`src/rtl/cpu_pkg.sv`:
```
// Shared definitions for the 8-bit accumulator CPU: opcodes, ALU selects,
// instruction field widths and the sequencer state type.
package cpu_pkg;

    localparam int unsigned OPCODE_W  = 4;
    localparam int unsigned DATA_W    = 8;
    localparam int unsigned ALU_SEL_W = 4;

    localparam logic [OPCODE_W-1:0] OP_NOP  = 4'h0;
    localparam logic [OPCODE_W-1:0] OP_ADD  = 4'h1;
    localparam logic [OPCODE_W-1:0] OP_MUL  = 4'h2;
    localparam logic [OPCODE_W-1:0] OP_AND  = 4'h3;
    localparam logic [OPCODE_W-1:0] OP_OR   = 4'h4;
    localparam logic [OPCODE_W-1:0] OP_NOT  = 4'h5;
    localparam logic [OPCODE_W-1:0] OP_LDI  = 4'h6;
    localparam logic [OPCODE_W-1:0] OP_JMP  = 4'h7;
    localparam logic [OPCODE_W-1:0] OP_JZ   = 4'h8;
    localparam logic [OPCODE_W-1:0] OP_HALT = 4'hF;

    localparam logic [ALU_SEL_W-1:0] ALU_ADD  = 4'b0000;
    localparam logic [ALU_SEL_W-1:0] ALU_MUL  = 4'b0001;
    localparam logic [ALU_SEL_W-1:0] ALU_AND  = 4'b0010;
    localparam logic [ALU_SEL_W-1:0] ALU_OR   = 4'b0011;
    localparam logic [ALU_SEL_W-1:0] ALU_NOT  = 4'b0100;
    localparam logic [ALU_SEL_W-1:0] ALU_PASS = 4'b0111;

    typedef enum logic [2:0] {
        ST_FETCH,
        ST_DECODE,
        ST_IMM,
        ST_EXEC,
        ST_HALT
    } seq_state_t;

endpackage

```
`src/rtl/instr_decode.sv`:
```
// Combinational opcode decoder for instr_sequencer.
// JMP/JZ decode as two-byte branches only when SEQ_BRANCH_EN is defined.
module instr_decode
    import cpu_pkg::*;
(
    input  logic [OPCODE_W-1:0]  opcode,
    output logic                 is_two_byte,
    output logic                 is_alu,
    output logic [ALU_SEL_W-1:0] alu_select,
    output logic                 is_branch,
    output logic                 is_halt,
    output logic                 is_illegal
);

    always_comb begin
        is_two_byte = 1'b0;
        is_alu      = 1'b0;
        alu_select  = ALU_ADD;
        is_branch   = 1'b0;
        is_halt     = 1'b0;
        is_illegal  = 1'b0;
        case (opcode)
            OP_NOP:  ;
            OP_ADD:  begin is_two_byte = 1'b1; is_alu = 1'b1; alu_select = ALU_ADD;  end
            OP_MUL:  begin is_two_byte = 1'b1; is_alu = 1'b1; alu_select = ALU_MUL;  end
            OP_AND:  begin is_two_byte = 1'b1; is_alu = 1'b1; alu_select = ALU_AND;  end
            OP_OR:   begin is_two_byte = 1'b1; is_alu = 1'b1; alu_select = ALU_OR;   end
            OP_NOT:  begin is_alu = 1'b1; alu_select = ALU_NOT; end
            OP_LDI:  begin is_two_byte = 1'b1; is_alu = 1'b1; alu_select = ALU_PASS; end
`ifdef SEQ_BRANCH_EN
            OP_JMP, OP_JZ: begin is_two_byte = 1'b1; is_branch = 1'b1; end
`endif
            OP_HALT: is_halt = 1'b1;
            default: is_illegal = 1'b1;
        endcase
    end

endmodule

```
`src/rtl/instr_sequencer.sv`:
```
// Multi-cycle fetch/decode/execute sequencer driving the ALU and accumulator.
// Branch support (JMP/JZ) follows SEQ_BRANCH_EN through instr_decode.
module instr_sequencer
    import cpu_pkg::*;
#(
    parameter int unsigned     PC_W     = 8,
    parameter logic [PC_W-1:0] RESET_PC = '0
) (
    input  logic            clk,
    input  logic            rst_n,
    output logic            imem_req,
    output logic [PC_W-1:0] imem_addr,
    input  logic            imem_ack,
    input  logic [7:0]      imem_data,
    output logic [3:0]      alu_component_select,
    output logic [7:0]      alu_input_1,
    output logic [7:0]      alu_input_2,
    input  logic [7:0]      alu_result,
    input  logic [7:0]      acc_read,
    output logic            acc_write_bit,
    output logic [7:0]      acc_write_port,
    output logic            halted,
    output logic            illegal_op
);

    seq_state_t state, next_state;

    logic [PC_W-1:0]      pc, pc_n;
    logic [7:0]           imm, imm_n;
    logic [OPCODE_W-1:0]  opcode, opcode_n;
    logic [ALU_SEL_W-1:0] sel_n;
    logic [7:0]           in1_n, in2_n;
    logic                 illegal_n;

    logic                 dec_two_byte;
    logic                 dec_alu;
    logic [ALU_SEL_W-1:0] dec_sel;
    logic                 dec_branch;
    logic                 dec_halt;
    logic                 dec_illegal;

    instr_decode u_decode (
        .opcode      (opcode),
        .is_two_byte (dec_two_byte),
        .is_alu      (dec_alu),
        .alu_select  (dec_sel),
        .is_branch   (dec_branch),
        .is_halt     (dec_halt),
        .is_illegal  (dec_illegal)
    );

    always_comb begin
        next_state = state;
        pc_n       = pc;
        imm_n      = imm;
        opcode_n   = opcode;
        sel_n      = alu_component_select;
        in1_n      = alu_input_1;
        in2_n      = alu_input_2;
        illegal_n  = illegal_op;
        unique case (state)
            ST_FETCH: begin
                if (imem_req && imem_ack) begin
                    opcode_n   = imem_data[7:4];
                    pc_n       = pc + PC_W'(1);
                    next_state = ST_DECODE;
                end
            end
            ST_DECODE: begin
                if (dec_halt) begin
                    next_state = ST_HALT;
                end else if (dec_two_byte) begin
                    next_state = ST_IMM;
                end else if (dec_alu) begin
                    next_state = ST_EXEC;
                    sel_n      = dec_sel;
                    in1_n      = acc_read;
                    in2_n      = imm;
                end else begin
                    next_state = ST_FETCH;
                    illegal_n  = illegal_op | dec_illegal;
                end
            end
            ST_IMM: begin
                if (imem_req && imem_ack) begin
                    imm_n = imem_data;
                    pc_n  = pc + PC_W'(1);
                    if (dec_branch) begin
                        next_state = ST_FETCH;
                        if (opcode == OP_JMP || acc_read == '0)
                            pc_n = PC_W'(imem_data);
                    end else begin
                        next_state = ST_EXEC;
                        sel_n      = dec_sel;
                        in2_n      = imem_data;
                        in1_n      = (opcode == OP_LDI) ? imem_data : acc_read;
                    end
                end
            end
            ST_EXEC:  next_state = ST_FETCH;
            ST_HALT:  next_state = ST_HALT;
            default:  next_state = ST_FETCH;
        endcase
    end

    // Request, address and strobes are registered from the next state so they
    // line up with the state they belong to without combinational outputs.
    always_ff @(posedge clk or negedge rst_n) begin
        if (!rst_n) begin
            state                <= ST_FETCH;
            pc                   <= RESET_PC;
            imm                  <= '0;
            opcode               <= '0;
            imem_req             <= 1'b0;
            imem_addr            <= '0;
            alu_component_select <= '0;
            alu_input_1          <= '0;
            alu_input_2          <= '0;
            acc_write_bit        <= 1'b0;
            halted               <= 1'b0;
            illegal_op           <= 1'b0;
        end else begin
            state                <= next_state;
            pc                   <= pc_n;
            imm                  <= imm_n;
            opcode               <= opcode_n;
            imem_req             <= (next_state == ST_FETCH) || (next_state == ST_IMM);
            imem_addr            <= pc_n;
            alu_component_select <= sel_n;
            alu_input_1          <= in1_n;
            alu_input_2          <= in2_n;
            acc_write_bit        <= (next_state == ST_EXEC);
            halted               <= (next_state == ST_HALT);
            illegal_op           <= illegal_n;
        end
    end

    assign acc_write_port = acc_write_bit ? alu_result : '0;

endmodule

```
`config.mk`:
```
export PLATFORM = asap7
export DESIGN_NAME = instr_sequencer
export DESIGN_NICKNAME = d
export VERILOG_FILES = /design/src/rtl/cpu_pkg.sv /design/src/rtl/instr_decode.sv /design/src/rtl/instr_sequencer.sv
export SDC_FILE = /design/constraint.sdc
export NUM_CORES = 1
export LEC_CHECK = 0
export ABC_AREA = 1
export BUFFER_PORTS_ARGS = -buffer_cell BUFx2_ASAP7_75t_R
export CAP_MARGIN = 20
export CORE_ASPECT_RATIO = 1.2
export CORE_MARGIN = 2
export CORE_UTILIZATION = 40
export CORNER = TC
export CTS_CLUSTER_SIZE = 8
export DETAILED_ROUTE_END_ITERATION = 6
export SYNTH_ARGS = -nofsm -noshare
export SYNTH_HDL_FRONTEND = slang
export SYNTH_SLANG_ARGS = --single-unit
```
`constraint.sdc`:
```
# times in ps, capacitances in fF
create_clock -name clk -period 580 [get_ports clk]
set_input_delay 116 -clock clk [delete_from_list [all_inputs] [get_ports clk]]
set_output_delay 116 -clock clk [all_outputs]
set_load 10 [all_outputs]
```
== Word level (Yosys, flattened, before mapping) ==
Index checks and enable logic that the tools add are counted.

* Register bits after elaboration: 47
* Logic and storage cells: 80
* Input port bits: 27
* Output and inout port bits: 40

* Equal/unequal tests: 18
* Bitwise logic cells: 4
* $add $sub $neg: 1
* Reduce and logical (&&, ||, !) cells: 16
* Mux-type cells: 30

{| class="wikitable"
|+ Operators by type and width
! operator !! number
|-
| 8-bit two-way mux || 12
|-
| 8-bit one-hot mux with 2 select lines || 2
|-
| 4-bit two-way mux || 4
|-
| 3-bit one-hot mux with 5 select lines || 1
|-
| 4-bit by 3-bit equality test with 1-bit output (second input constant) || 3
|-
| 3-bit one-hot mux with 4 select lines || 1
|-
| 3-bit by 2-bit equality test with 1-bit output (second input constant) || 3
|-
| 3-bit two-way mux || 3
|-
| 8-bit by 1-bit adder with 8-bit output (second input constant) || 1
|-
| 4-bit by 2-bit equality test with 1-bit output (second input constant) || 2
|-
| 2-bit != test (second input constant) || 4
|-
| 4-bit one-hot mux with 2 select lines || 1
|-
| 8-bit OR reduction || 1
|-
| 3-bit equality test (second input constant) || 2
|-
| 3-bit zero test || 2
|-
| 2-bit AND reduction || 3
|-
| 6-bit OR reduction || 1
|-
| 5-bit AND reduction || 1
|-
| 5-bit OR reduction || 1
|-
| 4-bit by 1-bit equality test with 1-bit output (second input constant) || 1
|-
| 4-bit equality test (second input constant) || 1
|-
| 4-bit zero test || 1
|-
| 1-bit two-way mux || 4
|-
| 2-bit two-way mux || 2
|-
| 9 further kinds || 12
|}

== Longest topological paths before layout ==
Gate-level depths: netlist of the first run.

* Depth in word-level cells: 9
* Gate-level depth with buffers: 7
* Depth with buffers taken out: 7

== By module ==
Synthesis of the first run repeated with hierarchy kept, for this count alone.

* Cell total of the unflattened synthesis: 329
* Area, all modules: 43.536 sq um

{| class="wikitable"
|+ Modules (own cells, without submodules)
! module !! cells each !! times used !! area each (sq um) !! sequential area each (sq um)
|-
| instr_sequencer || 306 || 1 || 41.072 || 17.438
|-
| instr_decode || 23 || 1 || 2.464 || 0.000
|}

== Worst setup path after synthesis of the first run ==
OpenSTA, ideal clock, no wires.

* Kind: register to output
* From: reg acc_write_bit
* To: out acc_write_port[0]
* Arrival: 175.5 ps
* Path slack: 288.5 ps
* Cell stages (with the launch flop): 3
* Cell sequence: DFFASRHQNx1 INVx1 AND2x2

* Longest elaborated chain between the ends: 1

{| class="wikitable"
|+ RTL lines
! what !! RTL line !! source
|-
| start: declaration || instr_sequencer.sv:20 || <nowiki>output logic acc_write_bit,</nowiki>
|-
| start signal: assignment || instr_sequencer.sv:132 || <nowiki>acc_write_bit <= (next_state == ST_EXEC);</nowiki>
|-
| 8-bit two-way mux || instr_sequencer.sv:138 || <nowiki>assign acc_write_port = acc_write_bit ? alu_result : '0;</nowiki>
|-
| end: declaration || instr_sequencer.sv:21 || <nowiki>output logic [7:0] acc_write_port,</nowiki>
|}

No other way between the ends.

== Worst setup path after layout of the first run ==
* From: reg state[1]
* To: reg alu_input_2[6]

* Longest elaborated chain between the ends: 3
* Elaborated cells between the ends (all ways): 9

{| class="wikitable"
|+ RTL lines
! what !! RTL line !! source
|-
| start: declaration || instr_sequencer.sv:26 || <nowiki>seq_state_t state, next_state;</nowiki>
|-
| start signal: assignment || instr_sequencer.sv:123 || <nowiki>state <= next_state;</nowiki>
|-
| 3-bit by 2-bit equality test with 1-bit output or 3-bit by 1-bit equality test with 1-bit output (tied branches) || instr_sequencer.sv:61 || <nowiki>unique case (state)</nowiki>
|-
| 2-bit != test (no line) or 2-bit nonzero test (tied branches) || - ||
|-
| 5-bit AND reduction (no line) || - ||
|-
| end signal: assignment || instr_sequencer.sv:131 || <nowiki>alu_input_2 <= in2_n;</nowiki>
|-
| end: declaration || instr_sequencer.sv:17 || <nowiki>output logic [7:0] alu_input_2,</nowiki>
|}

Parallel ways exist; a longest one is shown, timed or not.
A chain may end at the register's enable or synchronous reset.

==> impl_metrics.csv, run 1 <==
group,metric,value,unit
synth,ys_ff_latch,45,
clock_network,cts_tree,"done",
global_route,grt_overflow,0,
hold_path,hp-start,"illegal_op$_DFFE_PN0P_",
sta,fmax,2.292,GHz
power_and_ir_drop,total_power,0.5346,mW
sta,worstMarginPinSlew,201.3,ps
worst_setup_path,crit_family,"simple AND/OR/NAND/NOR gates",
floorplan,pin_count,67,
power_and_ir_drop,p_per_area,11740,nW/um2
detailed_routing,post-route-drc-count,0,
worst_setup_path,path_max_fanout,33,
hold_path,worstHoldPathType,"reg2reg",
job,cap_violations,0,
power_and_ir_drop,internal_power,0.2612,mW
floorplan,die_h,14.52,um
sta,hold_viol,0,
clock_network,post-cts-setup-buffers,0,
power_and_ir_drop,leakage,29.71,nW
power_and_ir_drop,seqPwrFrac,31.9,%
layout,fin_nets,406,
detailed_routing,viasPerCell,5.539,
hold_path,worstHoldEndpoint,"illegal_op$_DFFE_PN0P_",
synth,synth.distinct_cells,26,
sta,timing.final.ws_setup,143.7,ps
power_and_ir_drop,switchingPower,0.2733,mW
sta,period_needed,436.3,ps
clock_network,holdBufCountCts,0,
detailed_routing,routed-via-count,2526,
worst_setup_path,crit_type,"reg2reg",
clock_network,clk_path_buf_depth,2,
detailed_routing,wl_m3,339,um
synth,avgSynthCellArea,0.1352,um2
floorplan,start_util,41.39,%
clock_network,cts-root-buf,"BUFx2",
detailed_routing,wl_m2,284,um
synth,async_flop_share,100.0,%
detailed_routing,ant_nets,0,
global_route,grt_busiest_layer,"M2",
synth,ys_seq_area_share,46.21,%
global_route,use_m2,10.69,%
status,outcome,"complete, no violations",
power_and_ir_drop,comb_power_share,60.3,%
global_route,grt_pass1_vias,2442,
layout,final_common_cell,"BUFx2",
detailed_routing,first_pass_iters,3,
layout,final_layout_size_suffix_gt1_share,30.79,%
clock_network,numCtsBuffers,5,
placement,dp_slack,149.8,ps
placement,place_hpwl,585.4,um
hold_path,min_path_cells,1,
worst_setup_path,regToRegSetupSlack,144,ps
worst_setup_path,reg2reg_depth,7,
synth,synth_top_flop_cell,"DFFASRHQNx1",
global_route,track_usage,4.989,%
sta,setup_violations,0,
worst_setup_path,start_kind,"register",
clock_network,clk_latency,55,ps
layout,instances_no_fill,456,
placement,io_buffers,65,
clock_network,clock_sinks,45,
sta,rsz0062_at_grt,"no",
sta,maxSlewHeadroom,37.11,%
worst_setup_path,cp.arrival,472,ps
clock_network,post_cts_resized,0,
detailed_routing,drt-total-wl,743,um
synth,synth_area,36.92,um2
worst_setup_path,r2r-start,"state[1]$_DFF_PN0_",
worst_setup_path,worstPathCellList,"INVx1 > AND3x2 > NAND2x2 > OAI21x1 > BUFx3 > NOR2x1 > AOI21x1",
worst_setup_path,max_stage_delay,93,ps
floorplan,dieWidth,12.77,um
sta,finalCritPeriodShare,75.22,%
power_and_ir_drop,switching_share,51.13,%
layout,final_cell_mix,"BUFx2, INVx1, DFFASRHQNx1, TIEHIx1, NAND2x1",
clock_network,clk_pin_slew_worst_paths,37,ps
detailed_routing,m4WireLength,80,um
worst_setup_path,cp-end-kind,"register",
global_route,gr-usage-m3,9.285,%
floorplan,rows,38,
floorplan,core-area,89.20,um2
synth,yosys_warnings,1,
detailed_routing,drt_first_iter_violations,121,
power_and_ir_drop,peakVddDrop,2882,uV
worst_setup_path,crit_slowest_cell,"AND3x2",
global_route,grtUsagem4,2.787,%
clock_network,htree_levels,2,
sta,finalSetupTns,0,ps
sta,slew_violations,0,
placement,gp_congestion,0.5313,
worst_setup_path,required,616,ps
worst_setup_path,crit_buf_inv,2,
synth,synthCells,273,
global_route,grt_max_degree,46,
power_and_ir_drop,pwr-share-clk,7.8,%
detailed_routing,wl_per_cell,1.629,um
sta,skew,5.187,ps
global_route,grt_pass1_wl,1208,um
layout,antenna_cells,0,
placement,dpl.cell_count,448,
layout,area_growth,23.38,%
floorplan,die-area,185.4,um2
worst_setup_path,r2r_end,"alu_input_2[6]$_DFFE_PN0P_",
final cells by class:
cell class,count,area (um2)
fillers,525,43.65
flip-flops and latches,45,17.06
multi-input cells,165,16.62
repair buffers,66,4.826
well taps,76,2.216
tie cells,46,2.012
inverters,50,2.231
clock buffers,8,0.5832
per-layer routing:
layer | vias up | part of all wire (%)
M7 | - | 0
M5 | 0 | 5.2
M3 | 121 | 46
M1 | 1020 | -
M4 | 32 | 11
M6 | 0 | 0
M2 | 1353 | 38
metrics by stage:
step / utilization, % / hold slack [ps] / cell area, um2
final: 51.06 / 53.44 / 45.55
after global routing: 51.06 / 55.47 / 45.55
after CTS: 51.06 / 53.74 / 45.55
after detailed placement: 50.41 / 55.95 / 44.96
after global placement: 50.41 / 55.58 / 44.96
after floorplan: - / 53.67 / 38.84
worst max-delay path by stage:
stage,from,endpoint,depth (start not counted)
floorplan,acc_write_bit$_DFF_PN0_,acc_write_port[0],2
global placement,state[1]$_DFF_PN0_,alu_input_2[3]$_DFFE_PN0P_,7
detailed placement,state[1]$_DFF_PN0_,alu_input_2[5]$_DFFE_PN0P_,7
CTS,state[1]$_DFF_PN0_,alu_input_2[5]$_DFFE_PN0P_,7
global route,state[1]$_DFF_PN0_,alu_input_2[5]$_DFFE_PN0P_,7
finish,state[1]$_DFF_PN0_,alu_input_2[6]$_DFFE_PN0P_,7
registers in the layout, summed over array words and instances, names as in the netlist:
register / flops
alu_component_select: 3
state: 2
acc_write_bit: 1
illegal_op: 1
opcode: 4
pc: 8
halted: 1
imm: 8
alu_input_2: 8
imem_req: 1
alu_input_1: 8
kinds of logic (layout without fill, tap and decap cells):
group                  Yosys count  in the layout  synth area share (%)
flip-flops                      45             45                 46.21
AO/OA/AOI/OAI                   63             63                 18.48
XOR/XNOR                         7              7                 3.041
other                            2             46                0.2370
AND/OR/NAND/NOR                 95             95                 23.50
buffers and inverters           61            124                 8.531
synth_stat cells (3+ instances only):
library cell  instances  area (um2)
AND4x1                9      0.9185
OR3x1                 3      0.2624
NOR2x1               16       1.400
NAND2x1              41       3.587
BUFx2                 7      0.5103
AND3x1                7      0.6124
XOR2x2                7       1.123
AOI21x1              19       2.216
OAI21x1              16       1.866
OA21x2               16       1.633
DFFASRHQNx1          45       17.06
AO21x1               10      0.8748
INVx1                47       2.056
AND2x2               14       1.225
INVx2                 3      0.1750
power by group through the flow:
| stage | clock network, mW | registers [mW] | logic (mW) |
|---|---|---|---|
| floorplan | 0 | 0.172 | 0.278 |
| global placement | 0 | 0.174 | 0.324 |
| global route | 0.0460 | 0.173 | 0.338 |
| finish | 0.0417 | 0.170 | 0.322 |
| detailed placement | 0 | 0.174 | 0.325 |
| CTS | 0.0435 | 0.171 | 0.326 |
No activity file was read; power rests on OpenSTA's default activity.
==> inputs of run 2 (changes only) <==
Clock period 580 ps to 440 ps, I/O delays scaled along.
==> run 2 against run 1 <==
  * Register-to-register slack worse by 41 ps
  * Non-clock buffer count increased by 2
  * Fmax increased by 29%
  * Global-route usage shrank 0.080 points
  * Total power grew 34%
  * Via count fell by 0.99%
  * Utilization grew 0.41 points
  * Sequential cell count unchanged
  * Count of clock-buffer cells in the layout fell by 2
  * Worst hold slack worse by 4.2 ps
  * Die area did not move
  * Critical path type unchanged
  * Critical endpoint is now alu_input_1[7]$_DFFE_PN0P_
  * Largest cell class unchanged
  * Largest power group unchanged
==> impl_metrics.csv, run 2 (synthesis results as in run 1) <==
group,metric,value,unit
detailed_routing,drt_first_iter_violations,43,
worst_setup_path,worstPathCellList,"INVx1 > AND3x2 > NAND2x2 > OAI21x1 > INVx2 > NAND2x1 > NAND2x1",
sta,setup_violations,0,
detailed_routing,ant_nets,0,
global_route,grt_pass1_wl,1182,um
worst_setup_path,crit_slowest_cell,"DFFASRHQNx1",
detailed_routing,routed-via-count,2501,
layout,final_layout_size_suffix_gt1_share,31.15,%
floorplan,dieWidth,12.77,um
worst_setup_path,crit_buf_inv,2,
worst_setup_path,max_stage_delay,88,ps
sta,fmax,2.965,GHz
global_route,track_usage,4.909,%
placement,io_buffers,65,
layout,antenna_cells,0,
worst_setup_path,crit_top_cell,"NAND2x1",
layout,area_growth,24.37,%
detailed_routing,first_pass_iters,3,
clock_network,holdBufCountCts,0,
job,cap_violations,0,
sta,skew,6.255,ps
placement,gp_congestion,0.5309,
worst_setup_path,crit_family,"simple AND/OR/NAND/NOR gates",
power_and_ir_drop,leakage,30.46,nW
layout,final_common_cell,"BUFx2",
clock_network,clk_latency,57,ps
power_and_ir_drop,peakVddDrop,4183,uV
clock_network,numCtsBuffers,5,
clock_network,htree_levels,2,
detailed_routing,post-route-drc-count,0,
clock_network,cts_tree,"done",
power_and_ir_drop,switchingPower,0.3641,mW
global_route,grt_overflow,0,
detailed_routing,viasPerCell,5.461,
sta,slew_violations,0,
power_and_ir_drop,seqPwrFrac,31.4,%
power_and_ir_drop,total_power,0.7150,mW
worst_setup_path,required,479,ps
worst_setup_path,cp.arrival,376,ps
sta,rsz0062_at_grt,"no",
clock_network,clock_sinks,45,
placement,place_hpwl,587.5,um
worst_setup_path,path_max_fanout,16,
clock_network,cts-root-buf,"BUFx2",
worst_setup_path,crit_type,"reg2reg",
floorplan,die-area,185.4,um2
power_and_ir_drop,p_per_area,15570,nW/um2
floorplan,pin_count,67,
floorplan,rows,38,
status,outcome,"complete, no violations",
power_and_ir_drop,switching_share,50.92,%
clock_network,post_cts_resized,0,
clock_network,clk_pin_slew_worst_paths,44,ps
detailed_routing,wl_per_cell,1.620,um
layout,nFillCells,502,
floorplan,die_h,14.52,um
layout,final_util,51.47,%
layout,final_cell_mix,"BUFx2, INVx1, DFFASRHQNx1, TIEHIx1, NAND2x1",
hold_path,worstHoldPathType,"in2reg",
power_and_ir_drop,internal_power,0.3509,mW
sta,maxSlewHeadroom,35.54,%
power_and_ir_drop,pwr-share-clk,8.9,%
detailed_routing,drt-total-wl,742,um
worst_setup_path,start_kind,"register",
global_route,grt_max_degree,46,
power_and_ir_drop,comb_power_share,59.7,%
floorplan,start_util,41.39,%
sta,hold_viol,0,
clock_network,clk_path_buf_depth,2,
floorplan,core-area,89.20,um2
sta,worstMarginPinSlew,206.3,ps
sta,finalCritPeriodShare,76.66,%
global_route,grt_pass1_vias,2332,
clock_network,post-cts-setup-buffers,0,
worst_setup_path,cp-end-kind,"register",
sta,finalSetupTns,0,ps
layout,fin_nets,408,
sta,period_needed,337.3,ps
==> run 2: cell types whose count changed in the layout (fill, tap and decap cells not counted) <==
cell | before | now
BUFx6f | 0 | 1
BUFx2 | 73 | 70
BUFx3 | 1 | 2
BUFx10 | 0 | 1
INVx3 | 0 | 2
==> run 2: routing by layer <==
| metal | track usage [%] | wire length, um | vias to the layer above |
|---|---|---|---|
| M7 | 0 | 0 | - |
| M1 | - | - | 1024 |
| M2 | 11.03 | 302 | 1325 |
| M6 | 0 | 0 | 0 |
| M3 | 9.042 | 329 | 120 |
| M5 | 1.801 | 38 | 0 |
| M4 | 2.277 | 71 | 32 |
==> run 2: stage by stage <==
stage / cells / hold slack (ps) / instance area [um2] / setup WS, ps
2_1_floorplan: 317 / 53.67 / 38.84 / 159.8
3_3_place_gp: 450 / 55.65 / 45.20 / 103.3
3_5_place_dp: 450 / 56.33 / 45.20 / 99.23
4_1_cts: 458 / 47.12 / 45.91 / 103.7
5_1_grt: 458 / 45.14 / 45.91 / 85.55
6_report: 458 / 49.28 / 45.91 / 102.7
==> run 2: power by group through the flow <==
stage | Sequential (mW) | Combinational, mW | Clock, mW
floorplan | 0.226 | 0.367 | 0
global placement | 0.230 | 0.429 | 0
detailed placement | 0.230 | 0.431 | 0
CTS | 0.225 | 0.432 | 0.0655
global route | 0.228 | 0.447 | 0.0687
finish | 0.225 | 0.427 | 0.0635
==> run 2: final cells by class <==
type,count,area [um2],area share (%)
clock buffers,6,0.5686,1.238
clock inverters,2,0.1458,0.3176
inverters,50,2.231,4.859
multi-input cells,165,16.62,36.20
flip-flops and latches,45,17.06,37.15
well taps,76,2.216,4.827
tie cells,46,2.012,4.382
repair buffers,68,5.059,11.02
==> run 2: worst paths after layout <==
kind	startpoint	cells after the start	slack, ps	end
max reg2reg	state[1]$_DFF_PN0_	7	103	alu_input_1[7]$_DFFE_PN0P_
max	state[1]$_DFF_PN0_	7	103	alu_input_1[7]$_DFFE_PN0P_
min reg2reg	illegal_op$_DFFE_PN0P_	1	53	illegal_op$_DFFE_PN0P_
max in group asynchronous	rst_n	1	330	pc[3]$_DFFE_PN0P_
min in group asynchronous	rst_n	1	61	alu_input_1[1]$_DFFE_PN0P_
min	imem_data[0]	2	49	imm[0]$_DFFE_PN0P_
